## src/rtl/ebpc_pkg.sv

```systemverilog
// Shared constants, FSM encoding and helpers for the bit packer.
package ebpc_pkg;

    localparam int DATA_W         = 8;
    localparam int LOG_DATA_W     = 3;
    localparam int MAX_CODE_W     = 16;
    localparam int LOG_MAX_CODE_W = 4;
    localparam int BUF_W          = MAX_CODE_W + DATA_W;
    localparam int FILL_W         = 5;

    localparam logic [FILL_W-1:0] FILL_DATA_W = FILL_W'(DATA_W);
    localparam logic [FILL_W-1:0] FILL_BUF_W  = FILL_W'(BUF_W);

    typedef enum logic {
        RUN   = 1'b0,
        DRAIN = 1'b1
    } packer_state_e;

    // Ones in the low len bits; len may be the full MAX_CODE_W.
    function automatic logic [MAX_CODE_W-1:0] code_mask(input logic [LOG_MAX_CODE_W:0] len);
        logic [MAX_CODE_W:0] m;
        m = ((MAX_CODE_W+1)'(1) << len) - (MAX_CODE_W+1)'(1);
        return m[MAX_CODE_W-1:0];
    endfunction

endpackage

```

## src/rtl/packer.sv

```systemverilog
// Packs variable-length codewords MSB-first into DATA_W-bit words; a word is valid the cycle after fill reaches DATA_W.
// Input is refused while a full word is buffered or during drain; outputs hold under rdy_i low, and rdy_o never depends on rdy_i.
module packer
    import ebpc_pkg::*;
(
    input  logic                      clk_i,
    input  logic                      rst_ni,
    input  logic [MAX_CODE_W-1:0]     data_i,
    input  logic [LOG_MAX_CODE_W:0]   len_i,
    input  logic                      last_i,
    input  logic                      vld_i,
    output logic                      rdy_o,
    output logic [DATA_W-1:0]         data_o,
    output logic                      last_o,
    output logic                      vld_o,
    input  logic                      rdy_i,
    input  logic                      clr_i
);

    logic [BUF_W-1:0]  buf_q, buf_d;
    logic [FILL_W-1:0] fill_q, fill_d;
    packer_state_e     state_q, state_d;

    logic              in_hs, out_hs;
    logic [BUF_W-1:0]  pop_buf, app_bits;
    logic [FILL_W-1:0] pop_fill, shamt;

    // Handshake outputs come from registered state only.
    always_comb begin
        rdy_o  = 1'b0;
        vld_o  = 1'b0;
        last_o = 1'b0;
        case (state_q)
            RUN: begin
                rdy_o = (fill_q < FILL_DATA_W);
                vld_o = (fill_q >= FILL_DATA_W);
            end
            DRAIN: begin
                vld_o  = (fill_q != '0);
                last_o = (fill_q != '0) && (fill_q <= FILL_DATA_W);
            end
            default: ;
        endcase
    end

    assign data_o = buf_q[BUF_W-1 -: DATA_W];
    assign in_hs  = vld_i && rdy_o;
    assign out_hs = vld_o && rdy_i;

    always_comb begin
        pop_buf  = buf_q;
        pop_fill = fill_q;
        if (out_hs) begin
            pop_buf  = buf_q << DATA_W;
            pop_fill = (fill_q >= FILL_DATA_W) ? (fill_q - FILL_DATA_W) : '0;
        end

        // Append lands directly below the post-pop fill level.
        shamt    = FILL_BUF_W - pop_fill - len_i;
        app_bits = BUF_W'(data_i & code_mask(len_i)) << shamt;

        buf_d   = pop_buf;
        fill_d  = pop_fill;
        state_d = state_q;

        if (in_hs) begin
            buf_d  = pop_buf | app_bits;
            fill_d = pop_fill + len_i;
            if (state_q == RUN && last_i && (fill_d != '0)) begin
                state_d = DRAIN;
            end
        end

        if (state_q == DRAIN && out_hs && last_o) begin
            state_d = RUN;
            fill_d  = '0;
            buf_d   = '0;
        end

        if (clr_i) begin
            state_d = RUN;
            fill_d  = '0;
            buf_d   = '0;
        end
    end

    always_ff @(posedge clk_i or negedge rst_ni) begin
        if (!rst_ni) begin
            buf_q   <= '0;
            fill_q  <= '0;
            state_q <= RUN;
        end else begin
            buf_q   <= buf_d;
            fill_q  <= fill_d;
            state_q <= state_d;
        end
    end

    len_legal_a: assert property (@(posedge clk_i) disable iff (!rst_ni)
        (vld_i && rdy_o) |-> (len_i <= (LOG_MAX_CODE_W+1)'(MAX_CODE_W)));

endmodule

```

## config.mk

```make
export PLATFORM = asap7
export DESIGN_NAME = packer
export DESIGN_NICKNAME = d
export VERILOG_FILES = /design/src/rtl/ebpc_pkg.sv /design/src/rtl/packer.sv
export SDC_FILE = /design/constraint.sdc
export NUM_CORES = 1
export LEC_CHECK = 0
export ABC_CLOCK_PERIOD_IN_PS = 675
export BUFFER_PORTS_ARGS = -buffer_cell BUFx2_ASAP7_75t_R
export CELL_PAD_IN_SITES_DETAIL_PLACEMENT = 1
export CELL_PAD_IN_SITES_GLOBAL_PLACEMENT = 2
export CORE_MARGIN = 1
export CORE_UTILIZATION = 39
export CORNER = TC
export DETAILED_ROUTE_END_ITERATION = 16
export MAX_ROUTING_LAYER = M5
export PLACE_DENSITY_LB_ADDON = 0.1
export SLEW_MARGIN = 20
export SYNTH_ARGS = -nofsm -noshare
export SYNTH_HDL_FRONTEND = slang
export SYNTH_SLANG_ARGS = --single-unit
export TNS_END_PERCENT = 10
```

## constraint.sdc

```tcl
# times in ps, capacitances in fF
create_clock -name clk_i -period 675 [get_ports clk_i]
set_input_delay 101.25 -clock clk_i [delete_from_list [all_inputs] [get_ports clk_i]]
set_output_delay 101.25 -clock clk_i [all_outputs]
set_load 0.5 [all_outputs]
```

==> report_table.html, run 1 <==
<table>
<tr><th>Metric</th><th>Value</th></tr>
<tr><th colspan="2">Pwr</th></tr>
<tr><td>Power density relative to cell area</td><td>about 6100 nW/um2</td></tr>
<tr><td>Leakage power summed over all cells</td><td>between 30 and 40 nW</td></tr>
<tr><td>Power, Total</td><td>0.336 mW</td></tr>
<tr><td>VDD IR-drop max</td><td>~0.0012 V</td></tr>
<tr><th colspan="2">STA</th></tr>
<tr><td>Clock tree skew after final layout</td><td>about 3.1 ps</td></tr>
<tr><td>Headroom to the max-slew limit</td><td>a little over a third</td></tr>
<tr><td>Worst Hold Margin</td><td>61.0 ps</td></tr>
<tr><td>Post-route setup slack</td><td>about 140 ps</td></tr>
<tr><td>Unrepaired setup endpoints after global routing</td><td>no</td></tr>
<tr><td>Hold violation total from the final report</td><td>0</td></tr>
<tr><td>Number of pins with negative max-slew slack in the final report</td><td>0</td></tr>
<tr><td>Timing-limited maximum frequency</td><td>1.86 GHz</td></tr>
<tr><td>Min Tclk post-route</td><td>538 ps</td></tr>
<tr><td>Setup violations, final</td><td>0</td></tr>
<tr><td>Measured slew at the worst slew-check pin</td><td>about 210 ps</td></tr>
<tr><td>Final period utilization</td><td>79.7%</td></tr>
<tr><td>Setup TNS after final layout</td><td>0 ps</td></tr>
<tr><th colspan="2">Worst setup path</th></tr>
<tr><td>Longest individual stage delay on the worst path</td><td>82 ps</td></tr>
<tr><td>Worst endpoint data arrival time</td><td>around 600 ps</td></tr>
<tr><td>Category of the worst setup path capture point</td><td>flop</td></tr>
<tr><td>Kind of start point of the critical path</td><td>flop</td></tr>
<tr><td>Required time reported for the critical path endpoint</td><td>~720 ps</td></tr>
<tr><td>Critical setup path kind</td><td>flop to flop</td></tr>
<tr><td>Critical path peak fanout</td><td>14</td></tr>
<tr><td>Worst path cell trace</td><td>AND2x2 -&gt; NAND2x1 -&gt; AND4x1 -&gt; NOR2x1 -&gt; XNOR2x2 -&gt; AND3x1 -&gt; FAx1 -&gt; INVx1 -&gt; OA211x2 -&gt; AO21x1 -&gt; AO22x1 -&gt; AO32x1</td></tr>
<tr><td>Library cell contributing the largest single delay on the critical path</td><td>DFFASRHQNx1_ASAP7_75t_R</td></tr>
<tr><th colspan="2">Global route</th></tr>
<tr><td>First-pass GRT wire length</td><td>2000 um</td></tr>
<tr><td>Global router's overall resource usage</td><td>between 10% and 20%</td></tr>
<tr><td>Total congestion overflow</td><td>0</td></tr>
<tr><td>Largest net degree at the start of global routing</td><td>31</td></tr>
<tr><td>Vias in the first global route</td><td>between 3000 and 4000</td></tr>
<tr><th colspan="2">Clocking</th></tr>
<tr><td>Number of buffers created by CTS</td><td>5</td></tr>
<tr><td>PostCTS Resize Cnt</td><td>0</td></tr>
<tr><td>Clock slew at the register clock pins of the worst setup and hold paths</td><td>a little over 20 ps</td></tr>
<tr><td>Worst-Skew Late Latency</td><td>around 55 ps</td></tr>
<tr><td>TritonCTS clock tree</td><td>built</td></tr>
<tr><td>Clock tree buffer depth</td><td>2</td></tr>
<tr><td>Clk root buf</td><td>BUFx4_ASAP7_75t_R</td></tr>
<tr><td>H-tree Lvls</td><td>2</td></tr>
<tr><td>Total number of clock tree sinks</td><td>30</td></tr>
<tr><td>Setup repair bufs after CTS</td><td>0</td></tr>
<tr><td>CTS hold repair buffers</td><td>0</td></tr>
<tr><th colspan="2">Final layout</th></tr>
<tr><td>Number of nets in the layout</td><td>between 400 and 500</td></tr>
<tr><td>Number of fillers in the final layout</td><td>888</td></tr>
<tr><td>Synthesis-to-finish area growth</td><td>8.13%</td></tr>
<tr><td>Commonest non-fill, non-tap cells in the layout</td><td>40 x AO21x1_ASAP7_75t_R, 38 x AND2x2_ASAP7_75t_R, 38 x BUFx2_ASAP7_75t_R</td></tr>
<tr><td>Fraction of final layout cells sized beyond drive strength 1</td><td>roughly a third</td></tr>
<tr><td>Diodes inserted</td><td>0</td></tr>
<tr><td>Most common cell after layout, fill and taps aside</td><td>AO21x1_ASAP7_75t_R</td></tr>
<tr><th colspan="2">Floorplanning</th></tr>
<tr><td>Die width</td><td>about 13 um</td></tr>
<tr><td>Total number of placement rows</td><td>42</td></tr>
<tr><td>Total I/O pin count</td><td>38</td></tr>
<tr><td>Core area</td><td>about 130 um2</td></tr>
<tr><td>Full die area</td><td>180 um2</td></tr>
<tr><td>Starting utilization of the core area</td><td>roughly 39%</td></tr>
<tr><td>Floorplan die height</td><td>13.4 um</td></tr>
<tr><th colspan="2">Logic synthesis</th></tr>
<tr><td>Fraction of the yosys area taken by sequential cells</td><td>~22%</td></tr>
<tr><td>Synthesis-stage register bit count</td><td>30</td></tr>
<tr><td>Area fraction of the dominant cell type after synthesis</td><td>between 20% and 30%</td></tr>
<tr><td>Leading register cell type out of synthesis</td><td>DFFASRHQNx1_ASAP7_75t_R</td></tr>
<tr><td>Gate Count Post-Synth</td><td>approximately 430</td></tr>
<tr><td>Share of synthesized registers carrying an async set or reset</td><td>100%</td></tr>
<tr><td>Cell type with the largest total area after synthesis</td><td>DFFASRHQNx1_ASAP7_75t_R</td></tr>
<tr><td>Post-synth cell types</td><td>39</td></tr>
<tr><td>Mean area per synthesized cell</td><td>between 0.1 and 0.15 um2</td></tr>
<tr><td>Netlist area before placement</td><td>a little over 50 um2</td></tr>
<tr><td>Leading post-synthesis cells by cell area</td><td>DFFASRHQNx1_ASAP7_75t_R 22%, AO21x1_ASAP7_75t_R 6.9%, AND2x2_ASAP7_75t_R 6.5%</td></tr>
<tr><td>Warnings from Yosys</td><td>1</td></tr>
<tr><th colspan="2">Placement</th></tr>
<tr><td>Input/output buffers</td><td>37</td></tr>
<tr><td>Post-DP HPWL</td><td>986 um</td></tr>
<tr><td>Global placement routability congestion</td><td>0.642</td></tr>
<tr><td>Worst slack at placement</td><td>135 ps</td></tr>
<tr><th colspan="2">Detailed routing</th></tr>
<tr><td>Wirelength, routed</td><td>1260 um</td></tr>
<tr><td>Routed via count divided by cell count</td><td>about 7.4</td></tr>
<tr><td>Drc violations</td><td>0</td></tr>
<tr><td>DR pass1 iterations</td><td>4</td></tr>
<tr><td>Detailed-route wire length per cell</td><td>roughly 2.3 um</td></tr>
<tr><td>Number of nets with antenna violations after routing</td><td>0</td></tr>
<tr><td>Via total after detailed routing</td><td>4058</td></tr>
<tr><td>Number of DRC markers in iteration 0</td><td>between 70 and 80</td></tr>
<tr><th colspan="2">Hold path</th></tr>
<tr><td>Path category of the worst min-delay check</td><td>primary input to flop</td></tr>
<tr><th colspan="2">Status</th></tr>
<tr><td>Run status</td><td>finished clean</td></tr>
<tr><th colspan="2">Flow run</th></tr>
<tr><td>Number of max-cap violations</td><td>0</td></tr>
</table>
[path summary, 6_finish.rpt]
kind	from	slack [ps]	depth (start not counted)	endpoint
setup / recovery	fill_q[1]$_DFF_PN0_	137	12	buf_q[23]$_DFF_PN0_
hold / removal	clr_i	61	2	buf_q[5]$_DFF_PN0_
setup reg to reg	fill_q[1]$_DFF_PN0_	137	12	buf_q[23]$_DFF_PN0_
hold reg to reg	buf_q[5]$_DFF_PN0_	71	2	buf_q[5]$_DFF_PN0_
max in group asynchronous	rst_ni	575	1	buf_q[21]$_DFF_PN0_
min in group asynchronous	rst_ni	63	1	fill_q[3]$_DFF_PN0_
[per-stage QoR]
stage                     utilization, %  cells  area, um2
final                               42.6    552       55.1
after global routing                42.6    552       55.1
after CTS                           42.6    552       55.1
after detailed placement            41.9    544       54.1
after global placement              41.9    544       54.1
after floorplan                        -    461       52.2
[worst max-delay path: cells and delay by family, from the launching register on]
| kind | cells | cell delay, ps |
|---|---|---|
| simple gates | 5 | 156 |
| compound gates | 4 | 148 |
| flops | 1 | 82 |
| buf+inv | 1 | 55 |
| fa+ha+maj | 1 | 54 |
| xor+xnor | 1 | 34 |
[registers in the layout (all words and copies together), names as in the netlist]
signal	count
buf_q	24
fill_q	5
state_q	1
[synth_stat cells, types with 3 or more instances]
cell / instances
FAx1_ASAP7_75t_R: 3
INVx1_ASAP7_75t_R: 30
OA21x2_ASAP7_75t_R: 15
BUFx2_ASAP7_75t_R: 30
NOR2x1_ASAP7_75t_R: 17
XNOR2x1_ASAP7_75t_R: 4
AND4x1_ASAP7_75t_R: 5
AND2x2_ASAP7_75t_R: 38
OR2x2_ASAP7_75t_R: 11
AO21x1_ASAP7_75t_R: 40
XOR2x2_ASAP7_75t_R: 3
NAND2x1_ASAP7_75t_R: 33
DFFASRHQNx1_ASAP7_75t_R: 30
OA211x2_ASAP7_75t_R: 28
AO32x1_ASAP7_75t_R: 22
OAI21x1_ASAP7_75t_R: 9
AND3x1_ASAP7_75t_R: 31
AND2x4_ASAP7_75t_R: 4
OR3x1_ASAP7_75t_R: 26
XNOR2x2_ASAP7_75t_R: 11
BUFx6f_ASAP7_75t_R: 5
AOI21x1_ASAP7_75t_R: 12
[layout make-up]
class,count,area [um2],share of cell area [%]
tie,30,1.31,2.38
timing repair buffer,38,2.78,5.06
inverter,30,1.31,2.38
multi-input combinational,332,34.9,63.3
clock buffer,8,0.962,1.75
tap,84,2.45,4.45
sequential,30,11.4,20.7
[logic make-up (layout without fill, tap and decap cells)]
group                    count (synthesis)  in the layout  share of synthesized area (%)
AND/OR/NAND/NOR                        171            171                           30.5
AO/OA/AOI/OAI                          138            138                           30.4
buffers and inverters                   69             76                           9.11
flip-flops                              30             30                           22.3
XOR/XNOR                                18             18                           5.78
adder cells (fa/ha/maj)                  5              5                           1.72
other                                    1             30                         0.0859
[per-layer routing]
metal	share of wire (%)	vias up	routed length, um	global-route usage (%)
M1	-	1557	-	-
M2	43	2283	537	20.8
M3	51	194	640	18.2
M4	4.6	24	58	1.02
M5	1.7	0	22	1.67
M6	0	0	0	-
M7	0	-	0	-
[power breakdown]
| group | internal, mW | switching [mW] |
|---|---|---|
| combinational | 0.109 | 0.122 |
| sequential | 0.0517 | 0.00829 |
| clock | 0.0259 | 0.0191 |
No activity file was read; power rests on OpenSTA's default activity.
==> inputs of run 2 (changes only) <==
ABC_CLOCK_PERIOD_IN_PS = 434   (was 675)
CORE_UTILIZATION = 35   (was 39)
clock period = 434 ps   (was 675 ps; I/O delays follow)
==> run 2 against run 1 <==
The flow now finishes with violations (setup timing); worst setup slack got worse by 150 ps; fmax rose by 21%; clock-buffer cell count down 1; combinational power up 79%; clock skew up 0.51 ps; non-clock buffer count is 36 higher; sequential share of layout area fell by 1.4 points; critical path type unchanged; largest power group unchanged; highest routed layer unchanged.
==> report_table.html, run 2 (synthesis gave the netlist of run 1 again) <==
<table>
<tr><th>Metric</th><th>Value</th></tr>
<tr><th colspan="2">Detailed routing</th></tr>
<tr><td>Number of DRC markers in iteration 0</td><td>77 (was 75)</td></tr>
<tr><td>Wirelength, routed</td><td>1340 um (was 1260 um)</td></tr>
<tr><td>Via total after detailed routing</td><td>4172 (was 4058)</td></tr>
<tr><td>DR pass1 iterations</td><td>3 (was 4)</td></tr>
<tr><td>Routed via count divided by cell count</td><td>7.05 (was 7.35)</td></tr>
<tr><td>Detailed-route wire length per cell</td><td>2.26 um (was 2.28 um)</td></tr>
<tr><td>Number of nets with antenna violations after routing</td><td>0 (unchanged)</td></tr>
<tr><td>Drc violations</td><td>0 (unchanged)</td></tr>
<tr><th colspan="2">Status</th></tr>
<tr><td>Failing checks</td><td>setup timing</td></tr>
<tr><td>Run status</td><td>finished with violations (was finished clean)</td></tr>
<tr><th colspan="2">Clocking</th></tr>
<tr><td>Worst-Skew Late Latency</td><td>55 ps (about the same)</td></tr>
<tr><td>Clock tree buffer depth</td><td>2 (unchanged)</td></tr>
<tr><td>TritonCTS clock tree</td><td>built (unchanged)</td></tr>
<tr><td>Clock slew at the register clock pins of the worst setup and hold paths</td><td>21 ps (was 20 ps)</td></tr>
<tr><td>Clk root buf</td><td>BUFx4_ASAP7_75t_R (unchanged)</td></tr>
<tr><td>Number of buffers created by CTS</td><td>5 (unchanged)</td></tr>
<tr><td>H-tree Lvls</td><td>2 (unchanged)</td></tr>
<tr><td>CTS hold repair buffers</td><td>0 (unchanged)</td></tr>
<tr><td>Total number of clock tree sinks</td><td>30 (unchanged)</td></tr>
<tr><th colspan="2">Flow run</th></tr>
<tr><td>Number of max-cap violations</td><td>0 (unchanged)</td></tr>
<tr><th colspan="2">Final layout</th></tr>
<tr><td>Fraction of final layout cells sized beyond drive strength 1</td><td>40.9% (was 35.3%)</td></tr>
<tr><td>Commonest non-fill, non-tap cells in the layout</td><td>39 x AO21x1_ASAP7_75t_R, 38 x AND2x2_ASAP7_75t_R, 37 x BUFx2_ASAP7_75t_R (was 40 x AO21x1_ASAP7_75t_R, 38 x AND2x2_ASAP7_75t_R, 38 x BUFx2_ASAP7_75t_R)</td></tr>
<tr><td>Diodes inserted</td><td>0 (unchanged)</td></tr>
<tr><td>Sequential Area</td><td>11.4 um2 (unchanged)</td></tr>
<tr><td>Registers with the highest flip-flop counts</td><td>buf_q x24, fill_q x5, state_q x1 (unchanged)</td></tr>
<tr><td>Layout Utilization</td><td>41.5% (was 42.6%)</td></tr>
<tr><td>Register with the highest flop count</td><td>buf_q (unchanged)</td></tr>
<tr><td>Most common cell after layout, fill and taps aside</td><td>AO21x1_ASAP7_75t_R (unchanged)</td></tr>
<tr><td>Number of nets in the layout</td><td>534 (was 497)</td></tr>
<tr><td>Synthesis-to-finish area growth</td><td>16.2% (was 8.13%)</td></tr>
<tr><td>Max reg flops</td><td>24 (unchanged)</td></tr>
<tr><td>Number of fillers in the final layout</td><td>969 (was 888)</td></tr>
<tr><td>Area occupied by multi-input gates</td><td>35.1 um2 (was 34.9 um2)</td></tr>
<tr><th colspan="2">Worst setup path</th></tr>
<tr><td>Reg-to-reg critical path startpoint</td><td>fill_q[0]$_DFF_PN0_ (was fill_q[1]$_DFF_PN0_)</td></tr>
<tr><td>Critical path peak fanout</td><td>10 (was 14)</td></tr>
<tr><td>Required time reported for the critical path endpoint</td><td>484 ps (was 724 ps)</td></tr>
<tr><td>Category of the worst setup path capture point</td><td>flop (unchanged)</td></tr>
<tr><td>Kind of start point of the critical path</td><td>flop (unchanged)</td></tr>
<tr><td>Critical setup path kind</td><td>flop to flop (unchanged)</td></tr>
<tr><td>Worst endpoint data arrival time</td><td>493 ps (was 587 ps)</td></tr>
<tr><td>Worst setup path start</td><td>fill_q[0]$_DFF_PN0_ (was fill_q[1]$_DFF_PN0_)</td></tr>
<tr><th colspan="2">STA</th></tr>
<tr><td>Final period utilization</td><td>102% (was 79.7%)</td></tr>
<tr><td>Clock tree skew after final layout</td><td>3.64 ps (was 3.12 ps)</td></tr>
<tr><td>Timing-limited maximum frequency</td><td>2.26 GHz (was 1.86 GHz)</td></tr>
<tr><td>Unrepaired setup endpoints after global routing</td><td>yes (was no)</td></tr>
<tr><td>Headroom to the max-slew limit</td><td>55.9% (was 35.2%)</td></tr>
<tr><td>Number of pins with negative max-slew slack in the final report</td><td>0 (unchanged)</td></tr>
<tr><td>Hold violation total from the final report</td><td>0 (unchanged)</td></tr>
<tr><td>Setup TNS after final layout</td><td>-58.1 ps (was 0 ps)</td></tr>
<tr><td>Setup violations, final</td><td>15 (was 0)</td></tr>
<tr><td>Min Tclk post-route</td><td>443 ps (was 538 ps)</td></tr>
<tr><td>Measured slew at the worst slew-check pin</td><td>141 ps (was 207 ps)</td></tr>
<tr><td>Post-route setup slack</td><td>-9.19 ps (was 137 ps)</td></tr>
<tr><th colspan="2">Floorplanning</th></tr>
<tr><td>Total number of placement rows</td><td>44 (was 42)</td></tr>
<tr><td>Full die area</td><td>198 um2 (was 180 um2)</td></tr>
<tr><td>Core area</td><td>142 um2 (was 129 um2)</td></tr>
<tr><td>Total I/O pin count</td><td>38 (unchanged)</td></tr>
<tr><td>Floorplan die height</td><td>14.1 um (was 13.4 um)</td></tr>
<tr><td>Die width</td><td>14.1 um (was 13.4 um)</td></tr>
<tr><td>Starting utilization of the core area</td><td>35.7% (was 39.4%)</td></tr>
<tr><th colspan="2">Pwr</th></tr>
<tr><td>VDD IR-drop max</td><td>0.00187 V (was 0.00117 V)</td></tr>
<tr><td>Power, Total</td><td>0.574 mW (was 0.336 mW)</td></tr>
<tr><td>Leakage power summed over all cells</td><td>45.5 nW (was 39.3 nW)</td></tr>
<tr><td>Power density relative to cell area</td><td>9690 nW/um2 (was 6100 nW/um2)</td></tr>
<tr><th colspan="2">Global route</th></tr>
<tr><td>Global router's overall resource usage</td><td>10.7% (was 11.3%)</td></tr>
<tr><td>Vias in the first global route</td><td>4031 (was 3878)</td></tr>
<tr><td>Total congestion overflow</td><td>0 (unchanged)</td></tr>
<tr><td>Largest net degree at the start of global routing</td><td>31 (unchanged)</td></tr>
<tr><td>First-pass GRT wire length</td><td>2070 um (was 2000 um)</td></tr>
<tr><th colspan="2">Hold path</th></tr>
<tr><td>Path category of the worst min-delay check</td><td>primary input to flop (unchanged)</td></tr>
<tr><td>Start point of the worst min-delay path</td><td>clr_i (unchanged)</td></tr>
<tr><th colspan="2">Placement</th></tr>
<tr><td>Input/output buffers</td><td>37 (unchanged)</td></tr>
<tr><td>Post-DP HPWL</td><td>1080 um (was 986 um)</td></tr>
<tr><td>Global placement routability congestion</td><td>0.612 (was 0.642)</td></tr>
</table>
-- run 2: worst paths after layout --
| path | to | slack [ps] | cells past startpoint |
|---|---|---|---|
| setup / recovery | buf_q[20]$_DFF_PN0_ | -9 | 13 |
| hold / removal | buf_q[5]$_DFF_PN0_ | 24 | 2 |
| setup reg to reg | buf_q[20]$_DFF_PN0_ | -9 | 13 |
| hold reg to reg | buf_q[5]$_DFF_PN0_ | 70 | 2 |
| max in group asynchronous | buf_q[10]$_DFF_PN0_ | 371 | 1 |
| min in group asynchronous | fill_q[3]$_DFF_PN0_ | 28 | 1 |
-- run 2: final cells by class --
cell class | count | area share, %
tie | 30 | 2.22
timing repair buffer | 74 | 11.0
tap | 88 | 4.34
clock buffer | 7 | 1.55
inverter | 30 | 2.29
timing repair inverter | 1 | 0.148
multi-input combinational | 332 | 59.3
sequential | 30 | 19.2
-- run 2: through the flow --
stage	cells	hold WS, ps	worst slack, ps	cell area [um2]
3_5_place_dp	579	70.9	-4.26	57.4
5_1_grt	592	24.1	-20.5	59.2
4_1_cts	586	23.5	-4.93	58.3
6_report	592	24.5	-9.19	59.2
2_1_floorplan	461	43.9	-35.8	52.4
3_3_place_gp	579	70.2	3.10	57.4
-- run 2: repair_timing --
action | in CTS | in global routing
hold endpoints to repair | 0 | 0
gates cloned | 0 | 2
resized for setup | 1 | 9
setup buffers | 0 | 4
pin swaps | 2 | 14
endpoints found under the setup margin | 13 | 21
-- run 2: power breakdown --
group | internal [mW] | switching, mW
Sequential | 0.0804 | 0.0100
Clock | 0.0400 | 0.0291
Combinational | 0.207 | 0.206
-- run 2: worst max-delay path: stages (launching register included) --
cell	delay [ps]
DFFASRHQNx1_ASAP7_75t_R	62
AND2x2_ASAP7_75t_R	30
NAND2x2_ASAP7_75t_R	12
AND4x1_ASAP7_75t_R	38
NOR2x1_ASAP7_75t_R	19
XNOR2x2_ASAP7_75t_R	30
AND3x4_ASAP7_75t_R	26
FAx1_ASAP7_75t_R	51
BUFx3_ASAP7_75t_R	33
BUFx12f_ASAP7_75t_R	24
AND2x4_ASAP7_75t_R	22
AO32x1_ASAP7_75t_R	29
OR3x1_ASAP7_75t_R	30
AO32x1_ASAP7_75t_R	30
-- run 2: layer usage --
| metal | track usage [%] | wire (um) | vias to the layer above | share of wire [%] |
|---|---|---|---|---|
| M6 | - | 0 | 0 | 0 |
| M7 | - | 0 | - | 0 |
| M2 | 19.2 | 582 | 2381 | 44 |
| M4 | 0.992 | 42 | 26 | 3.1 |
| M3 | 17.6 | 683 | 137 | 51 |
| M5 | 1.82 | 27 | 0 | 2.0 |
| M1 | - | - | 1628 | - |
